### src/rtl/sorter_pkg.sv
// Shared types for the sorting datapath: block control word and sequencer state encodings.
package sorter_pkg;

  typedef struct packed {
    logic sign_ctrl;
  } ctrl_t;

  typedef enum logic [1:0] {
    LOAD,
    SORT,
    DRAIN
  } cas_seq_state_e;

  typedef enum logic {
    PH_EVEN,
    PH_ODD
  } phase_e;

endpackage

### src/rtl/cas.sv
// Registered compare-and-swap: y1 = min, y2 = max, one cycle after the pair is presented.
// Swaps only on strict greater-than so equal keys keep their order; swap pulses for issued pairs.
module cas
  import sorter_pkg::*;
#(
  parameter int DATAWIDTH = 8
) (
  input  logic                 clk,
  input  logic                 rstn,
  input  logic                 en,
  input  ctrl_t                ctrl,
  input  logic [DATAWIDTH-1:0] x1,
  input  logic [DATAWIDTH-1:0] x2,
  output logic [DATAWIDTH-1:0] y1,
  output logic [DATAWIDTH-1:0] y2,
  output logic                 swap
);

  logic gt;

  always_comb begin
    if (ctrl.sign_ctrl) gt = $signed(x1) > $signed(x2);
    else                gt = x1 > x2;
  end

  always_ff @(posedge clk) begin
    if (!rstn) begin
      y1   <= '0;
      y2   <= '0;
      swap <= 1'b0;
    end else begin
      y1   <= gt ? x2 : x1;
      y2   <= gt ? x1 : x2;
      swap <= en & gt;
    end
  end

endmodule

### src/rtl/cas_sort_seq.sv
// Loads N_ELEM words, odd-even transposition sorts them through one registered cas, drains smallest first.
// SORT takes (N/2)(N+1) cycles; input stalls outside LOAD, DRAIN holds data while out_ready_i is low.
module cas_sort_seq
  import sorter_pkg::*;
#(
  parameter int DATAWIDTH = 8,
  parameter int N_ELEM    = 8
) (
  input  logic                 clk_i,
  input  logic                 rstn_i,
  input  ctrl_t                ctrl_i,
  input  logic                 in_valid_i,
  output logic                 in_ready_o,
  input  logic [DATAWIDTH-1:0] in_data_i,
  output logic                 out_valid_o,
  input  logic                 out_ready_i,
  output logic [DATAWIDTH-1:0] out_data_o,
  output logic                 out_last_o,
  output ctrl_t                ctrl_o,
  output logic                 busy_o
);

  if (N_ELEM < 4 || (N_ELEM % 2) != 0) begin : g_bad_n_elem
    $error("cas_sort_seq: N_ELEM must be even and >= 4");
  end

  localparam int             CW   = $clog2(N_ELEM);
  localparam logic [CW-1:0]  LAST = CW'(N_ELEM - 1);
  localparam logic [CW-1:0]  HALF = CW'(N_ELEM / 2);
  localparam logic [CW-1:0]  ONE  = CW'(1);

  cas_seq_state_e state, state_nxt;
  phase_e         ph;

  logic [CW-1:0]        load_cnt, drain_cnt, phase_cnt, pair_cnt;
  logic [CW-1:0]        lo, lo_p1, wb_lo, wb_lo_p1, bubble_idx;
  logic                 wb_vld, issue, phase_end, in_acc, out_acc;
  ctrl_t                ctrl_q;
  logic [DATAWIDTH-1:0] mem [N_ELEM];
  logic [DATAWIDTH-1:0] y1, y2;
  logic                 swap;

  assign in_ready_o  = (state == LOAD) && rstn_i;
  assign in_acc      = in_valid_i && in_ready_o;
  assign out_valid_o = (state == DRAIN);
  assign out_acc     = out_valid_o && out_ready_i;
  assign out_data_o  = out_valid_o ? mem[drain_cnt] : '0;
  assign out_last_o  = out_valid_o && (drain_cnt == LAST);
  assign busy_o      = (state != LOAD);
  assign ctrl_o      = ctrl_q;

  // The slot after the last pair of a phase is the bubble that lets the final write-back land.
  assign bubble_idx = (ph == PH_EVEN) ? HALF : HALF - ONE;
  assign issue      = (state == SORT) && (pair_cnt != bubble_idx);
  assign phase_end  = (state == SORT) && (pair_cnt == bubble_idx);
  assign lo         = {pair_cnt[CW-2:0], ph == PH_ODD};
  assign lo_p1      = lo + ONE;
  assign wb_lo_p1   = wb_lo + ONE;

  cas #(
    .DATAWIDTH(DATAWIDTH)
  ) u_cas (
    .clk  (clk_i),
    .rstn (rstn_i),
    .en   (issue),
    .ctrl (ctrl_q),
    .x1   (mem[lo]),
    .x2   (mem[lo_p1]),
    .y1   (y1),
    .y2   (y2),
    .swap (swap)
  );

  always_comb begin
    state_nxt = state;
    case (state)
      LOAD:    if (in_acc && load_cnt == LAST)        state_nxt = SORT;
      SORT:    if (phase_end && phase_cnt == LAST)    state_nxt = DRAIN;
      DRAIN:   if (out_acc && drain_cnt == LAST)      state_nxt = LOAD;
      default:                                        state_nxt = LOAD;
    endcase
  end

  always_ff @(posedge clk_i) begin
    if (!rstn_i) begin
      state     <= LOAD;
      ph        <= PH_EVEN;
      load_cnt  <= '0;
      drain_cnt <= '0;
      phase_cnt <= '0;
      pair_cnt  <= '0;
      wb_vld    <= 1'b0;
      wb_lo     <= '0;
      ctrl_q    <= '0;
      for (int i = 0; i < N_ELEM; i++) mem[i] <= '0;
    end else begin
      state  <= state_nxt;
      wb_vld <= issue;
      wb_lo  <= lo;

      if (in_acc) begin
        mem[load_cnt] <= in_data_i;
        load_cnt      <= (load_cnt == LAST) ? '0 : load_cnt + ONE;
        if (load_cnt == '0) ctrl_q <= ctrl_i;
      end

      if (wb_vld) begin
        mem[wb_lo]    <= y1;
        mem[wb_lo_p1] <= y2;
      end

      if (phase_end) begin
        pair_cnt  <= '0;
        ph        <= (ph == PH_EVEN) ? PH_ODD : PH_EVEN;
        phase_cnt <= (phase_cnt == LAST) ? '0 : phase_cnt + ONE;
      end else if (issue) begin
        pair_cnt <= pair_cnt + ONE;
      end

      if (out_acc) drain_cnt <= (drain_cnt == LAST) ? '0 : drain_cnt + ONE;
    end
  end

endmodule

### config.mk
export PLATFORM = ihp-sg13g2
export DESIGN_NAME = cas_sort_seq
export DESIGN_NICKNAME = d
export VERILOG_FILES = /design/src/rtl/sorter_pkg.sv /design/src/rtl/cas.sv /design/src/rtl/cas_sort_seq.sv
export SDC_FILE = /design/constraint.sdc
export NUM_CORES = 1
export LEC_CHECK = 0
export BUFFER_PORTS_ARGS = -buffer_cell sg13g2_buf_2
export CORE_MARGIN = 22
export CORE_UTILIZATION = 58
export CTS_BUF_LIST = sg13g2_buf_4
export CTS_CLUSTER_SIZE = 7
export DETAILED_ROUTE_END_ITERATION = 6
export PLACE_DENSITY = 0.89
export SETUP_SLACK_MARGIN = 0.1
export SYNTH_ARGS = -nofsm -noshare
export SYNTH_HDL_FRONTEND = slang
export SYNTH_HIERARCHICAL = 1
export SYNTH_SLANG_ARGS = --single-unit
### constraint.sdc
create_clock -name clk_i -period 1.8 [get_ports clk_i]
set_input_delay 0.18 -clock clk_i [delete_from_list [all_inputs] [get_ports clk_i]]
set_output_delay 0.18 -clock clk_i [all_outputs]
set_load 0.05 [all_outputs]
### ihp-sg13g2_excerpts/config.mk
# From ihp-sg13g2/config.mk (excerpt)
# The design's config.mk overrides what is set with ?=.
export DONT_USE_CELLS += \
sg13g2_lgcp_1 \
sg13g2_sighold \
sg13g2_slgcp_1 \
sg13g2_dfrbp_2
export MIN_ROUTING_LAYER    ?= Metal2
export MAX_ROUTING_LAYER    ?= Metal5
### ihp-sg13g2_excerpts/tech.lef
# From ihp-sg13g2/lef/sg13g2_tech.lef (excerpt)
LAYER Metal1
  TYPE ROUTING ;
  DIRECTION HORIZONTAL ;
  PITCH 0.42 ;
  WIDTH 0.16 ;
END Metal1
LAYER Metal2
  TYPE ROUTING ;
  DIRECTION VERTICAL ;
  PITCH 0.48 ;
  WIDTH 0.20 ;
END Metal2
LAYER Metal3
  TYPE ROUTING ;
  DIRECTION HORIZONTAL ;
  PITCH 0.42 ;
  WIDTH 0.20 ;
END Metal3
LAYER Metal4
  TYPE ROUTING ;
  DIRECTION VERTICAL ;
  PITCH 0.48 ;
  WIDTH 0.20 ;
END Metal4
LAYER Metal5
  TYPE ROUTING ;
  DIRECTION HORIZONTAL ;
  PITCH 0.42 ;
  WIDTH 0.20 ;
END Metal5
# From ihp-sg13g2/lef/sg13g2_stdcell.lef (excerpt)
SITE CoreSite
  CLASS CORE ;
  SIZE 0.48 BY 3.78 ;
END CoreSite
### ihp-sg13g2_excerpts/setRC.tcl
# From ihp-sg13g2/setRC.tcl (excerpt)
# kohm/um and pF/um, for estimates until the routed wires are extracted.
set_layer_rc -layer Metal2 -resistance 2.53519E-03 -capacitance 1.69121E-04
set_layer_rc -layer Metal3 -resistance 1.54329E-03 -capacitance 1.82832E-04
set_layer_rc -layer Metal4 -resistance 6.31424E-04 -capacitance 1.66454E-04
set_layer_rc -layer Metal5 -resistance 6.84051E-04 -capacitance 8.57431E-05
set_wire_rc -signal -resistance 2.07259E-03 -capacitance 1.73072E-04
set_wire_rc -clock -resistance 2.48603E-03 -capacitance 1.44812E-04
### ihp-sg13g2_excerpts/cells.lib
/* An excerpt, not the whole library; the values are those that the flow read. It holds, for a
   selection of cell families, the type with the most instances after synthesis of run 1. Some cells
   of the worst setup path after layout of run 1 are included. Some of that path's arcs have their
   delay table, in full. Where several tables fit an arc's edges, the slowest sets its delay; tables
   that set no delay on this path are left out. Further tables are examples, with their first few
   index points only. Everything else is left out. */
/* ihp-sg13g2/lib/sg13g2_stdcell_typ_1p20V_25C.lib */
library (sg13g2_stdcell_typ_1p20V_25C) {
  delay_model : table_lookup;
  capacitive_load_unit (1,pf);
  leakage_power_unit : "1pW";
  time_unit : "1ns";
  voltage_unit : "1V";
  nom_temperature : 25;
  nom_voltage : 1.2;
  operating_conditions (sg13g2_stdcell_typ_1p20V_25C) {
    process : 1;
    temperature : 25;
    voltage : 1.2;
  }
  power_lut_template (POWER_7x7ds1) {
    variable_1 : input_transition_time;
    variable_2 : total_output_net_capacitance;
  }
  lu_table_template (TIMING_DELAY_7x7ds1) {
    variable_1 : input_net_transition;
    variable_2 : total_output_net_capacitance;
  }
  power_lut_template (passive_POWER_7x1ds1) {
    variable_1 : input_transition_time;
  }
  cell (sg13g2_a221oi_1) {
    area : 14.5152;
    pin (Y) {
      direction : "output";
      function : "!((A1*A2)+(B1*B2)+C1)";
      max_capacitance : 0.3;
      timing () {
        related_pin : "A2";
        timing_sense : negative_unate;
        timing_type : combinational;
        when : "(A1 * B1 * !B2 * !C1)";
        cell_rise (TIMING_DELAY_7x7ds1) {
          index_1 ("0.0186, 0.0966, 0.174, 0.3294, 0.6408, 1.263, 2.5074");
          index_2 ("0.001, 0.0234, 0.039, 0.0648, 0.108, 0.18, 0.3");
          values ( \
            "0.118621, 0.318279, 0.455509, 0.682144, 1.06126, 1.69295, 2.74547", \
            "0.148888, 0.349803, 0.48724, 0.714417, 1.09371, 1.72585, 2.77782", \
            "0.16945, 0.373222, 0.510878, 0.738071, 1.11769, 1.74922, 2.80309", \
            "0.200227, 0.415539, 0.554807, 0.782205, 1.16219, 1.79458, 2.84683", \
            "0.241427, 0.486626, 0.633852, 0.867223, 1.24912, 1.88153, 2.93511", \
            "0.2868, 0.592015, 0.759565, 1.01333, 1.41199, 2.05194, 3.10514", \
            "0.339234, 0.742133, 0.949066, 1.24206, 1.68704, 2.36914, 3.44898" \
          );
        }
      }
    }
    pin (A1) {
      direction : "input";
      capacitance : 0.00296655;
    }
    pin (A2) {
      direction : "input";
      capacitance : 0.00300247;
    }
    pin (B1) {
      direction : "input";
      capacitance : 0.00292453;
    }
    pin (B2) {
      direction : "input";
      capacitance : 0.00302059;
    }
    pin (C1) {
      direction : "input";
      capacitance : 0.0028559;
    }
  }
  cell (sg13g2_buf_16) {
    area : 45.36;
    pin (X) {
      direction : "output";
      function : "A";
      max_capacitance : 4.8;
      timing () {
        related_pin : "A";
        timing_sense : positive_unate;
        timing_type : combinational;
        cell_rise (TIMING_DELAY_7x7ds1) {
          index_1 ("0.0186, 0.0966, 0.174, 0.3294, 0.6408, 1.263, 2.5074");
          index_2 ("0.001, 0.3744, 0.624, 1.0368, 1.728, 2.88, 4.8");
          values ( \
            "0.0559696, 0.129942, 0.174003, 0.246122, 0.366899, 0.567565, 0.901839", \
            "0.09361, 0.168776, 0.212744, 0.284899, 0.405533, 0.606663, 0.940961", \
            "0.118026, 0.195208, 0.238981, 0.311206, 0.431669, 0.632459, 0.966917", \
            "0.153532, 0.234971, 0.278392, 0.350112, 0.470125, 0.670778, 1.00496", \
            "0.20233, 0.294003, 0.336776, 0.408536, 0.527923, 0.72739, 1.06152", \
            "0.267844, 0.375442, 0.419163, 0.490642, 0.60992, 0.808407, 1.14129", \
            "0.357741, 0.487835, 0.534002, 0.609052, 0.728364, 0.926306, 1.25873" \
          );
        }
      }
    }
    pin (A) {
      direction : "input";
      capacitance : 0.0170499;
    }
  }
  cell (sg13g2_dfrbpq_1) {
    area : 48.9888;
    cell_leakage_power : 510.516;
    pin (Q) {
      direction : "output";
      function : "IQ";
      max_capacitance : 0.3;
    }
    pin (CLK) {
      direction : "input";
      capacitance : 0.00276968;
      internal_power () {
        rise_power (passive_POWER_7x1ds1) {
          index_1 ("0.0186, 0.0966");
          values ( \
            "0.0110468, 0.0106605" \
          );
        }
      }
    }
    pin (D) {
      direction : "input";
      capacitance : 0.00141962;
    }
    pin (RESET_B) {
      direction : "input";
      capacitance : 0.00508666;
    }
    ff (IQ,IQN) {
      clear : "RESET_B'";
      clocked_on : "CLK";
      next_state : "D";
    }
  }
  cell (sg13g2_mux2_1) {
    area : 18.144;
    cell_leakage_power : 246.339;
    pin (X) {
      direction : "output";
      function : "(!S*A0)+(S*A1)";
      max_capacitance : 0.3;
      internal_power () {
        related_pin : "S";
        rise_power (POWER_7x7ds1) {
          index_1 ("0.0186, 0.0966");
          index_2 ("0.001, 0.0234, 0.039");
          values ( \
            "0.00907677, 0.00945737, 0.00948487", \
            "0.00898543, 0.00934673, 0.00940513" \
          );
        }
      }
    }
    pin (A0) {
      direction : "input";
      capacitance : 0.00278055;
    }
    pin (A1) {
      direction : "input";
      capacitance : 0.00288461;
    }
    pin (S) {
      direction : "input";
      capacitance : 0.00505031;
    }
  }
  cell (sg13g2_nand2_1) {
    area : 7.2576;
    cell_leakage_power : 81.2456;
    pin (Y) {
      direction : "output";
      function : "!(A*B)";
      max_capacitance : 0.3;
    }
    pin (A) {
      direction : "input";
      capacitance : 0.00288593;
    }
    pin (B) {
      direction : "input";
      capacitance : 0.00297812;
    }
  }
  cell (sg13g2_nor2_1) {
    area : 7.2576;
    cell_leakage_power : 82.9235;
    pin (Y) {
      direction : "output";
      function : "!(A+B)";
      max_capacitance : 0.3;
    }
    pin (A) {
      direction : "input";
      capacitance : 0.00304068;
    }
    pin (B) {
      direction : "input";
      capacitance : 0.00291906;
    }
  }
  cell (sg13g2_o21ai_1) {
    area : 9.072;
    cell_leakage_power : 126.64;
    pin (Y) {
      direction : "output";
      function : "!((A1+A2)*B1)";
      max_capacitance : 0.3;
      timing () {
        related_pin : "A2";
        timing_sense : negative_unate;
        timing_type : combinational;
        cell_fall (TIMING_DELAY_7x7ds1) {
          index_1 ("0.0186, 0.0966, 0.174, 0.3294, 0.6408, 1.263, 2.5074");
          index_2 ("0.001, 0.0234, 0.039, 0.0648, 0.108, 0.18, 0.3");
          values ( \
            "0.0393224, 0.133673, 0.19786, 0.304057, 0.481726, 0.777599, 1.27088", \
            "0.0625656, 0.168741, 0.233757, 0.340186, 0.518086, 0.81456, 1.30742", \
            "0.0752713, 0.197652, 0.26575, 0.373535, 0.551716, 0.848064, 1.34173", \
            "0.0903018, 0.244209, 0.320506, 0.435625, 0.617644, 0.914489, 1.40805", \
            "0.105905, 0.314431, 0.408094, 0.540585, 0.739224, 1.04678, 1.54334", \
            "0.119384, 0.412472, 0.536391, 0.703169, 0.938571, 1.28172, 1.80436", \
            "0.127418, 0.532428, 0.707497, 0.935265, 1.23622, 1.65535, 2.25106" \
          );
        }
      }
    }
    pin (A1) {
      direction : "input";
      capacitance : 0.00337155;
    }
    pin (A2) {
      direction : "input";
      capacitance : 0.0033406;
    }
    pin (B1) {
      direction : "input";
      capacitance : 0.00320963;
    }
  }
}
Word level (Yosys, flattened, before mapping)
Memory sizes are Yosys's and may differ from the RTL's. A register that Yosys moved wholly into a read port is not among the register bits. Cells that the tools add are included.

Logic and storage cells: 80. Flip-flop bits (word level): 36. Memory bits (writable): 64. Output and inout bits: 13. Memories kept: 1.

Memory list: mem (depth 8, bits a word 8, rd ports 3, clocked after memory_dff 1, wr ports 8, RTL line cas_sort_seq.sv:39) `logic [DATAWIDTH-1:0] mem [N_ELEM];`.

Equal/unequal tests: 10. Multiplexer cells: 31. Bitwise gates (word level): 1. Add/subtract/negate cells: 6. Reduce and logical (&&, ||, !) cells: 18. Magnitude comparators: 2.

Operator list (count): $mux W8 (6); $mux W3 (9); $reduce_or A8 Y1 (3); $add A3 B1 Y3 const B (6); $gt A8 B8 Y1 (2); $mux W1 (12); $eq A3 B3 Y1 const B (3); $logic_and A1 B1 Y1 (9); $mux W2 (3); $ne A2 B1 Y1 const B (3); $pmux W2 S3 (1); $eq A3 B3 Y1 (1); $logic_not A3 Y1 (1); $ne A3 B3 Y1 (1); $reduce_and A3 Y1 (1); $eq A2 B1 Y1 const B (1); $eq A2 B2 Y1 const B (1); $logic_not A2 Y1 (1); $reduce_and A2 Y1 (1); $reduce_bool A2 Y1 (1); $reduce_or A2 Y1 (1); $not A1 Y1 (1).

Longest topological paths before layout
Gate-level depths: netlist of run 1.

Word-level depth: 8. Gate-level depth with buffers: 13. Depth with buffers taken out: 9.

Cells and area by module
The synthesis of run 1 kept the hierarchy.

By module, submodules not included: cas_sort_seq (cells an instance 728, times used 1, area an instance 11793.5 um2, sequential area each 4262.0 um2); cas (cells an instance 101, times used 1, area an instance 1810.7 um2, sequential area each 832.8 um2).

Worst setup path after synthesis of run 1
Ideal clock, no wire load.

Kind: register -> register. From: register pair_cnt[0]. To: register u_cas.y1[1]. Cell stages (with the launch flop): 13. Buffers on the path: 4. Slack: -0.209 ns. Period minus slack after synthesis: 2.009 ns. Data arrival time: 1.888 ns. Data required time: 1.678 ns. Cells stage by stage: dfrbpq_1 buf_2 buf_1 mux2_1 mux4_1 xnor2_1 nand3b_1 nor3_2 o21ai_1 a221oi_1 buf_4 buf_16 mux2_1.

Word-level cells in the longest chain between the ends: 5. Elaborated cells between the ends (all ways): 6.

RTL lines: start: declaration (RTL line cas_sort_seq.sv:35) `logic [CW-1:0] load_cnt, drain_cnt, phase_cnt, pair_cnt;`; start signal: assignment (RTL line cas_sort_seq.sv:117) `pair_cnt <= pair_cnt + ONE;`; $add A3 B1 Y3 (RTL line cas_sort_seq.sv:57) `assign lo_p1 = lo + ONE;`; $mem_v2 Z8 W8 (*); $gt A8 B8 Y1, on equally long branches (RTL line cas.sv:23, cas.sv:22); $mux W1 (RTL line cas.sv:22) `if (ctrl.sign_ctrl) gt = $signed(x1) > $signed(x2);`; $mux W8 (*) (RTL line cas.sv:32) `y1 <= gt ? x2 : x1;`; end signal: assignment (RTL line cas.sv:32); end: declaration (RTL line cas.sv:14) `output logic [DATAWIDTH-1:0] y1,`.

Every way passes the cells marked *; elsewhere a longest branch is shown, timed or not. A chain may end at the register's enable or synchronous reset.

Final worst setup path of run 1
From: register pair_cnt[0]. To: register u_cas.y2[5].

Word-level cells in the longest chain between the ends: 5. Elaborated cells between the ends (all ways): 6.

RTL lines: $add A3 B1 Y3 (RTL line cas_sort_seq.sv:57); $mem_v2 Z8 W8 (*); $gt A8 B8 Y1, on equally long branches (RTL line cas.sv:23, cas.sv:22); $mux W1 (RTL line cas.sv:22); $mux W8 (*) (RTL line cas.sv:33) `y2 <= gt ? x1 : x2;`; end signal: assignment (RTL line cas.sv:33); end: declaration (RTL line cas.sv:15) `output logic [DATAWIDTH-1:0] y2,`.

Marked as above.

The excerpt's cells in the synthesized netlist of run 1
Cells by type: dfrbpq_1 (count 104, area 5094.8 um2); nand2_1 (count 95, area 689.5 um2); mux2_1 (count 74, area 1342.7 um2); nor2_1 (count 72, area 522.5 um2); o21ai_1 (count 62, area 562.5 um2); a221oi_1 (count 10, area 145.2 um2); buf_16 (count 3, area 136.1 um2); other types (31) (count 409, area 5111.1 um2); all cells (count 829, area 13604.3 um2).

Slew, load and delay along the final worst setup path of run 1
With extracted wires. A load is pins plus wire; the timer also models wire resistance, so a delay can differ from the table's value at that load.

Kind: register -> register. Clock arrival at the launching flip-flop: 0.3002 ns.

Arc by arc: dfrbpq_2 (timing arc CLK->Q, edge in and out rise->rise, wire delay to the input 0.0000 ns, input transition 0.0526 ns, fanout 3, output load 0.0244 pF, cell delay 0.2204 ns, arrival at the output 0.5206 ns); buf_8 (timing arc A->X, edge in and out rise->rise, wire delay to the input 0.0002 ns, input transition 0.0612 ns, fanout 5, output load 0.0515 pF, cell delay 0.0959 ns, arrival at the output 0.6167 ns); buf_16 (timing arc A->X, edge in and out rise->rise, wire delay to the input 0.0014 ns, input transition 0.0392 ns, fanout 8, output load 0.0630 pF, cell delay 0.0780 ns, arrival at the output 0.6962 ns); mux2_1 (timing arc S->X, edge in and out rise->fall, wire delay to the input 0.0008 ns, input transition 0.0295 ns, fanout 2, output load 0.0109 pF, cell delay 0.1724 ns, arrival at the output 0.8693 ns); mux4_1 (timing arc A1->X, edge in and out fall->fall, wire delay to the input 0.0002 ns, input transition 0.0571 ns, fanout 2, output load 0.0108 pF, cell delay 0.2117 ns, arrival at the output 1.0812 ns); xnor2_1 (timing arc A->Y, edge in and out fall->rise, wire delay to the input 0.0001 ns, input transition 0.0610 ns, fanout 2, output load 0.0154 pF, cell delay 0.1559 ns, arrival at the output 1.2371 ns); nand3b_1 (timing arc B->Y, edge in and out rise->fall, wire delay to the input 0.0004 ns, input transition 0.1547 ns, fanout 2, output load 0.0106 pF, cell delay 0.1607 ns, arrival at the output 1.3981 ns); nor3_2 (timing arc C->Y, edge in and out fall->rise, wire delay to the input 0.0001 ns, input transition 0.1220 ns, fanout 1, output load 0.0081 pF, cell delay 0.1081 ns, arrival at the output 1.5064 ns); o21ai_1 (timing arc A2->Y, edge in and out rise->fall, wire delay to the input 0.0001 ns, input transition 0.0989 ns, fanout 1, output load 0.0040 pF, cell delay 0.0770 ns, arrival at the output 1.5835 ns); a221oi_1 (timing arc A2->Y, edge in and out fall->rise, wire delay to the input 0.0000 ns, input transition 0.0464 ns, fanout 2, output load 0.0104 pF, cell delay 0.2136 ns, arrival at the output 1.7972 ns); buf_4 (timing arc A->X, edge in and out rise->rise, wire delay to the input 0.0001 ns, input transition 0.1921 ns, fanout 8, output load 0.0497 pF, cell delay 0.1888 ns, arrival at the output 1.9861 ns); mux2_1 (timing arc S->X, edge in and out rise->fall, wire delay to the input 0.0007 ns, input transition 0.0693 ns, fanout 1, output load 0.0034 pF, cell delay 0.1674 ns, arrival at the output 2.1542 ns).

Data arrival time: 2.1543 ns. Data required time: 1.9869 ns. Slack: -0.1674 ns.

==> results_dict.tcl, run 1 <==
set metrics [dict create \
    area_growth_pct 10.09 \
    routabilityCongestion 0.5252 \
    busiest_layer "Metal2" \
    metal3_usage_pct 16.45 \
    drc 0 \
    status "finished with violations" \
    reg2reg_from "pair_cnt[0]" \
    grtUsageTotal_pct 10.30 \
    crit_type "reg2reg" \
    grt_overflow 0 \
    grt_first_pass_wirelength_mm 45.24 \
    cp_max_fo 8 \
    fill_cells 1153 \
    antenna_left 0 \
    wire_per_inst_um 29.61 \
    ctsHoldBuffers 0 \
    maxCapViolCount 0 \
    totalWireLength_mm 29.94 \
    setup_ws_ps -167.4 \
    maxSlewHeadroom_pct 82.45 \
    fp.dieW_um 196.8 \
    min_from "in_valid_i" \
    path_clk_slew_ps 50 \
    rows 40 \
    syn_avg_cell_area_um2 16.38 \
    utilization_pct 64.61 \
    syn_area_um2 13540 \
    root_buffer "buf_4" \
    post-dp-hpwl_mm 24.13 \
    synthCells 827 \
    place_ws_ps -205.6 \
    rsz0062_at_grt "yes" \
    io_pins 26 \
    violations "max-fanout violations, negative setup slack" \
    startpoint "pair_cnt[0]" \
    cts_max_path_buffers 2 \
    cts_inserted_buffers 17 \
    dieArea_um2 38740 \
    cts_tree "done" \
    antenna_found_initial 0 \
    critPathRequiredTime_ps 1990 \
    period_share_pct 109.3 \
    first_pass_iters 5 \
    nNetsFinal 1017 \
    critPathLaunchType "flip-flop" \
    worstSkewPairLatency_ps 300 \
    worst_slew_pin_slew_ps 440.1 \
    drv_fanout 1 \
    hold_viol_final 0 \
    grt_max_degree 17 \
    p_leak_uw 0.5833 \
    grt.metal2_usage_pct 25.24 \
    finalClockSkew_ps 6.666 \
    hp-class "in2reg" \
    io_buffers 25 \
    peakVddDrop_mv 9.276 \
    vias 6813 \
    powerDensity_nw_per_um2 311.0 \
    routed_via_density 6.739 \
    yosys_warnings 4 \
    drive_above_1_share_pct 8.210 \
    clock-sinks 103 \
    end_kind "flip-flop" \
    coreArea_um2 23080 \
    htreeDepth 4 \
    die_height_um 196.8 \
    drtIter0Drc 539 \
    max_freq_ghz 0.5083 \
    tapCellCount 0 \
    arrival_ps 2150 \
    final.min_clock_period_ps 1967 \
    gr-usage-metal4_pct 0.2304 \
    antenna_cells 0 \
    slew_viol_final 0 \
    grt_pass1_vias 6435 \
    initial_utilization_pct 58.69 \
    setup-violations-final 16 \
]
-- final cells by class --
type	instances	area [um2]	share of cell area [%]
Inverter	18	97.98	0.6571
Sequential cell	103	5049	33.86
Tie cell	103	747.5	5.013
Timing Repair Buffer	132	1257	8.433
Multi-Input combinational cell	629	7463	50.05
Clock inverter	9	48.99	0.3285
Clock buffer	17	246.8	1.655
-- registers in the layout, summed over array words and instances (netlist names), named ones only --
signal     flops
mem           64
load_cnt       3
state          2
pair_cnt       3
wb_lo          3
u_cas/y2       8
ph             1
ctrl_o         1
drain_cnt      3
u_cas/y1       8
phase_cnt      3
wb_vld         1
-- stage by stage --
stage               total power [uW]  TNS [ps]  cells  area, um2  hold slack (ps)
global route                    4771     -3729   1011      14910            87.77
finish                          4637     -2565   1011      14910            123.0
global placement                3759     -1372    981      14520            286.2
CTS                             4636     -2175   1011      14910            104.8
detailed placement              3775     -3047    981      14520            292.3
floorplan                       3688    -413.2    928      14390            271.8
-- critical path: stages (launching register included) --
cell and delay [ps]:
dfrbpq_2 220, buf_8 100, buf_16 80, mux2_1 170, mux4_1 210, xnor2_1 160, nand3b_1 160, nor3_2 110
o21ai_1 80, a221oi_1 210, buf_4 190, mux2_1 170
-- cells in the final DEF, fill, tap and decap left out, types with 4 or more instances in the layout --
cell and n:
nor2_1 72, dfrbpq_1 101, nor2_2 6, buf_4 21, or2_1 5, xor2_1 8
buf_8 11, nand3b_1 4, a21o_1 18, nand2_1 94, tiehi 103, mux2_1 74
a21oi_1 39, mux4_1 32, nand2b_1 36, a221oi_1 10, a22oi_1 51, buf_1 87
and2_1 48, nand3_1 10, o21ai_1 62, inv_1 27, nor2b_2 4, nor3_1 12
buf_2 29, nor2b_1 7, nand4_1 13, xnor2_1 8
-- final timing paths --
kind,to,slack [ps],cells after the start
worst min register to register,mem[7][3],310,2
worst max register to register,u_cas/y2[5],-170,11
worst min-delay path,load_cnt[2],120,3
worst max-delay path,u_cas/y2[5],-170,11
-- metal layers --
layer,part of all wire (%),up-vias,wire [um]
Metal4,7.9,28,2354
Metal2,46,3102,13890
Metal5,1.1,-,326
Metal3,45,388,13370
Metal1,-,3295,-
-- timing repair --
| item | in CTS | in global routing |
|---|---|---|
| hold endpoints to repair | 0 | 0 |
| endpoints found under the setup margin | 19 | 16 |
| setup buffers | 4 | 0 |
| gates resized for setup | 6 | 1 |
| gates cloned | 0 | 0 |
| pin swaps | 5 | 4 |
-- report_power, final --
part	total, uW	switching, uW	internal (uW)
Combinational	510	251	259
Sequential	3240	74.6	3160
Clock	887	526	361
Total	4640	852	3790
Note: power is estimated with default switching activity, not from simulation.
==> inputs of run 2 (changes only) <==
--- a/config.mk
+++ b/config.mk
@@ -7,11 +7,11 @@
 export LEC_CHECK = 0
 export BUFFER_PORTS_ARGS = -buffer_cell sg13g2_buf_2
 export CORE_MARGIN = 22
-export CORE_UTILIZATION = 58
+export CORE_UTILIZATION = 50
 export CTS_BUF_LIST = sg13g2_buf_4
 export CTS_CLUSTER_SIZE = 7
 export DETAILED_ROUTE_END_ITERATION = 6
-export PLACE_DENSITY = 0.89
+export PLACE_DENSITY = 0.79
 export SETUP_SLACK_MARGIN = 0.1
 export SYNTH_ARGS = -nofsm -noshare
 export SYNTH_HDL_FRONTEND = slang
==> run 2 against run 1 <==
Against the previous run: sequential cell count unchanged; hold slack better by 8.7 ps; global-route usage down 0.58 points; clock skew up 3.8 ps; design area up 0.75%; core utilization down 8.3 points; combinational power up 4%; first-iteration DRC count up 6.3%; the flow still finishes with violations (max-fanout violations, negative setup slack).
==> results_dict.tcl, run 2 (synthesis gave the netlist of run 1 again) <==
set metrics [dict create \
    status "finished with violations" \
    violations "max-fanout violations, negative setup slack" \
    antenna_cells 0 \
    htreeDepth 4 \
    first_pass_iters 4 \
    slew_viol_final 0 \
    root_buffer "buf_4" \
    regMostFlops "mem" \
    maxSlewHeadroom_pct 81.03 \
    slowest_delay_ps 240 \
    crit_chain "buf_8 -> buf_16 -> mux2_1 -> mux4_1 -> buf_1 -> nand2b_1 -> buf_2 -> o21ai_1 -> a21o_1 -> a21oi_2 -> a221oi_1 -> buf_4 -> mux2_1" \
    area_growth_pct 10.92 \
    grt_pass1_vias 6361 \
    setup-violations-final 16 \
    nNetsFinal 1023 \
    vias 6704 \
    layout_commonest_cell "tiehi" \
    antenna_left 0 \
    grtUsageTotal_pct 9.719 \
    fill_cells 1470 \
    wire_per_inst_um 30.76 \
    finalClockSkew_ps 10.43 \
    grt_first_pass_wirelength_mm 46.12 \
    end_kind "flip-flop" \
    startpoint "pair_cnt[0]" \
    setup_tns_ps -3857 \
    drive_above_1_share_pct 9.341 \
    post-dp-hpwl_mm 24.04 \
    clock-sinks 103 \
    drc 0 \
    cp_slowest_cell "dfrbpq_2" \
    setup_ws_ps -247.7 \
    utilization_pct 56.30 \
    cp_max_fo 8 \
    worst_slew_pin_slew_ps 475.5 \
    critPathRequiredTime_ps 1990 \
    hp-class "in2reg" \
    dieArea_um2 43510 \
    cp-endpoint "u_cas/y2[7]" \
    r2r_end "u_cas/y2[7]" \
    hold_viol_final 0 \
    io_buffers 25 \
    rsz0062_at_grt "yes" \
    cts_max_path_buffers 2 \
    fin_area_um2 15020 \
    cts_inserted_buffers 17 \
    path_clk_slew_ps 50 \
    totalWireLength_mm 31.28 \
    fp.dieW_um 208.6 \
    r2r_slack_ps -250 \
    grt_overflow 0 \
    largestRegisters "mem: 64 flops, u_cas/y1: 8 flops, u_cas/y2: 8 flops" \
    routabilityCongestion 0.5449 \
    placed_cell_area_um2 14520 \
    drtIter0Drc 573 \
    powerDensity_nw_per_um2 310.0 \
    drv_fanout 1 \
    reg2reg_from "pair_cnt[0]" \
    tapCellCount 0 \
    worstSkewPairLatency_ps 310 \
    grt_max_degree 17 \
    antenna_found_initial 0 \
    ff2ff_path_depth 13 \
    largest_reg_flops 64 \
    cts_tree "done" \
    arrival_ps 2230 \
    peakVddDrop_mv 5.134 \
    critPathLaunchType "flip-flop" \
    coreArea_um2 26680 \
    maxCapViolCount 0 \
    final.min_clock_period_ps 2048 \
    rows 43 \
    mostFrequentLayoutCells "tiehi (103), dfrbpq_1 (100), nand2_1 (94)" \
    die_height_um 208.6 \
    multiInputGateArea_um2 7479 \
    layout.area.seq_um2 5051 \
    max_freq_ghz 0.4883 \
    p_leak_uw 0.7953 \
    routed_via_density 6.592 \
    cp_common_cell "mux2_1" \
    period_share_pct 113.8 \
    initial_utilization_pct 50.76 \
    io_pins 26 \
    crit_type "reg2reg" \
]
==> run 2: final cells by class <==
| cell class | instances | share of cell area, % |
|---|---|---|
| tie | 103 | 4.976 |
| multi-input combinational | 629 | 49.78 |
| timing repair buffer | 138 | 8.998 |
| clock inverter | 9 | 0.3261 |
| inverter | 18 | 0.6522 |
| sequential | 103 | 33.62 |
| clock buffer | 17 | 1.643 |
==> run 2: how the worst min path moves through the flow <==
stage | from | depth (start not counted) | endpoint | slack, ps
2_1_floorplan | mem[1][0] | 2 | mem[1][0] | 270
3_3_place_gp | mem[5][6] | 2 | mem[5][6] | 290
3_5_place_dp | mem[5][6] | 2 | mem[5][6] | 290
4_1_cts | in_valid_i | 3 | load_cnt[2] | 110
5_1_grt | ctrl_i | 3 | ctrl_o | 90
6_report | in_valid_i | 3 | load_cnt[2] | 130
==> run 2: per-stage QoR <==
| stage | setup slack, ps | instances | hold slack, ps | power, uW |
|---|---|---|---|---|
| after floorplan | -45.91 | 928 | 271.8 | 3688 |
| after global placement | -177.0 | 982 | 288.5 | 3765 |
| after detailed placement | -239.6 | 982 | 292.4 | 3774 |
| after CTS | -135.0 | 1013 | 112.2 | 4657 |
| after global routing | -334.5 | 1017 | 94.62 | 4810 |
| final | -247.7 | 1017 | 131.7 | 4657 |
==> run 2: routing by layer <==
metal | vias to the layer above | global-route usage (%) | wire (um)
Metal1 | 3308 | - | -
Metal2 | 2997 | 23.85 | 14760
Metal3 | 389 | 15.48 | 13660
Metal4 | 10 | 0.5269 | 2784
Metal5 | - | 0 | 72
==> run 2: power breakdown <==
part	internal, uW	switching (uW)	total, uW
Combinational	269	260	529
Sequential	3160	70.9	3240
Clock	361	530	892
Total	3790	861	4660
==> run 2: critical path, delay by kind of cell (launching register included) <==
family                 cells  cell delay, ps
buffers and inverters      5             570
DFF                        1             240
muxes                      3             550
AOI/OAI and AO/OA          4             480
and+or+nand+nor            1             100
==> run 2: what timing repair did <==
action | CTS | global route
endpoints found under the setup margin | 20 | 21
pin swaps | 8 | 5
setup buffers | 5 | 4
hold buffers | 0 | 0
resized for setup | 9 | 9
==> inputs of run 3 (changes only) <==
--- a/config.mk
+++ b/config.mk
@@ -6,7 +6,6 @@
 export NUM_CORES = 1
 export LEC_CHECK = 0
 export BUFFER_PORTS_ARGS = -buffer_cell sg13g2_buf_2
-export CORE_MARGIN = 22
 export CORE_UTILIZATION = 50
 export CTS_BUF_LIST = sg13g2_buf_4
 export CTS_CLUSTER_SIZE = 7
==> run 3 against run 2 <==
Against the previous run: the flow still finishes with violations (max-fanout violations, negative setup slack); critical path depth down 2; setup slack better by 49 ps; design area about the same; combinational power down 2%; total power down 0.51%; fmax up 2.4%; register-to-register slack better by 50 ps; clock skew up 2.5 ps; core utilization about the same; critical endpoint is now u_cas/y2[1]; largest power group unchanged.
==> results_dict.tcl, run 3 (synthesis gave the netlist of run 1 again) <==
set metrics [dict create \
    slew_viol_final 0 \
    antenna_cells 0 \
    place_ws_ps -178.7 \
    hp-class "in2reg" \
    largestRegisters "mem: 64 flops, u_cas/y1: 8 flops, u_cas/y2: 8 flops" \
    status "finished with violations" \
    critPathLaunchType "flip-flop" \
    vias 6811 \
    violations "max-fanout violations, negative setup slack" \
    grtUsageTotal_pct 10.50 \
    antenna_found_initial 0 \
    final.min_clock_period_ps 1999 \
    coreArea_um2 26680 \
    io_buffers 25 \
    grt_first_pass_wirelength_mm 46.48 \
    rows 43 \
    grt_overflow 0 \
    grt_pass1_vias 6485 \
    layout_commonest_cell "tiehi" \
    io_pins 26 \
    period_share_pct 111.1 \
    largest_reg_flops 64 \
    crit_type "reg2reg" \
    drive_above_1_share_pct 9.286 \
    path_clk_slew_ps 60 \
    fp.dieW_um 199.6 \
    setup_ws_ps -199.2 \
    routabilityCongestion 0.5326 \
    mostFrequentLayoutCells "tiehi (103), dfrbpq_1 (101), nand2_1 (94)" \
    drtIter0Drc 532 \
    rsz0062_at_grt "yes" \
    maxSlewHeadroom_pct 76.37 \
    setup-violations-final 16 \
    cts_inserted_buffers 17 \
    powerDensity_nw_per_um2 308.6 \
    wire_per_inst_um 30.37 \
    initial_utilization_pct 50.76 \
    area_growth_pct 10.85 \
    cts_tree "done" \
    ctsHoldBuffers 0 \
    first_pass_iters 5 \
    worst_slew_pin_slew_ps 592.5 \
    drc 0 \
    cts_max_path_buffers 2 \
    cp_max_fo 8 \
    critPathRequiredTime_ps 1990 \
    drv_fanout 1 \
    totalWireLength_mm 31.07 \
    dieArea_um2 39830 \
    arrival_ps 2190 \
    peakVddDrop_mv 3.627 \
    grt_max_degree 17 \
    regMostFlops "mem" \
    max_freq_ghz 0.5002 \
    root_buffer "buf_4" \
    die_height_um 199.6 \
    setup_tns_ps -2943 \
    maxCapViolCount 0 \
    finalClockSkew_ps 12.93 \
    clock-sinks 103 \
    end_kind "flip-flop" \
    nNetsFinal 1029 \
    tapCellCount 0 \
    htreeDepth 4 \
    worstSkewPairLatency_ps 310 \
    routed_via_density 6.658 \
    antenna_left 0 \
    post-dp-hpwl_mm 23.75 \
    finalPower_uw 4633 \
    hold_viol_final 0 \
    p_leak_uw 0.7871 \
]
## run 3: repair_timing
item                       in CTS  in global routing
gates resized for setup         5                  9
setup buffers                   4                  3
pin swaps                       5                  5
setup endpoints to repair      17                 22
## run 3: layout make-up
| cell class | count | area (um2) |
|---|---|---|
| Clock buffer | 17 | 246.8 |
| Clock inverter | 9 | 48.99 |
| Fill cell | 1506 | 11670 |
| Inverter | 18 | 97.98 |
| Multi-Input combinational cell | 629 | 7484 |
| Sequential cell | 103 | 5049 |
| Tie cell | 103 | 747.5 |
| Timing Repair Buffer | 144 | 1339 |
## run 3: worst paths after layout
check	start	endpoint	slack (ps)	cells past startpoint
setup / recovery	pair_cnt[0]	u_cas/y2[1]	-200	11
setup reg to reg	pair_cnt[0]	u_cas/y2[1]	-200	11
hold reg to reg	mem[7][3]	mem[7][3]	310	2
hold / removal	in_valid_i	load_cnt[2]	130	3
## run 3: metrics by stage
step                hold slack (ps)  area (um2)  utilization (%)  cells
floorplan                     271.8       14390                -    928
global placement              288.5       14580            54.64    990
detailed placement            293.3       14580            54.64    990
CTS                           114.6       14940            55.98   1020
global route                  115.2       15010            56.27   1023
finish                        126.1       15010            56.27   1023
## run 3: where the power goes
| group | internal, uW | switching, uW |
|---|---|---|
| clock | 361 | 517 |
| combinational | 261 | 258 |
| sequential | 3170 | 70.0 |
| total | 3790 | 845 |
## run 3: critical path: stages (launching register included)
cell,delay (ps)
dfrbpq_2,220
buf_8,100
buf_4,120
mux2_1,180
mux4_1,270
nand2b_1,80
nand3_1,150
nor2_1,90
o21ai_1,60
a221oi_1,240
buf_2,190
mux2_1,180
## run 3: routing by layer
metal	track usage [%]	wire length (um)	vias to the layer above
Metal1	-	-	3310
Metal3	16.44	13560	390
Metal4	0.7903	2729	24
Metal5	0.3737	378	-
Metal2	25.33	14400	3087
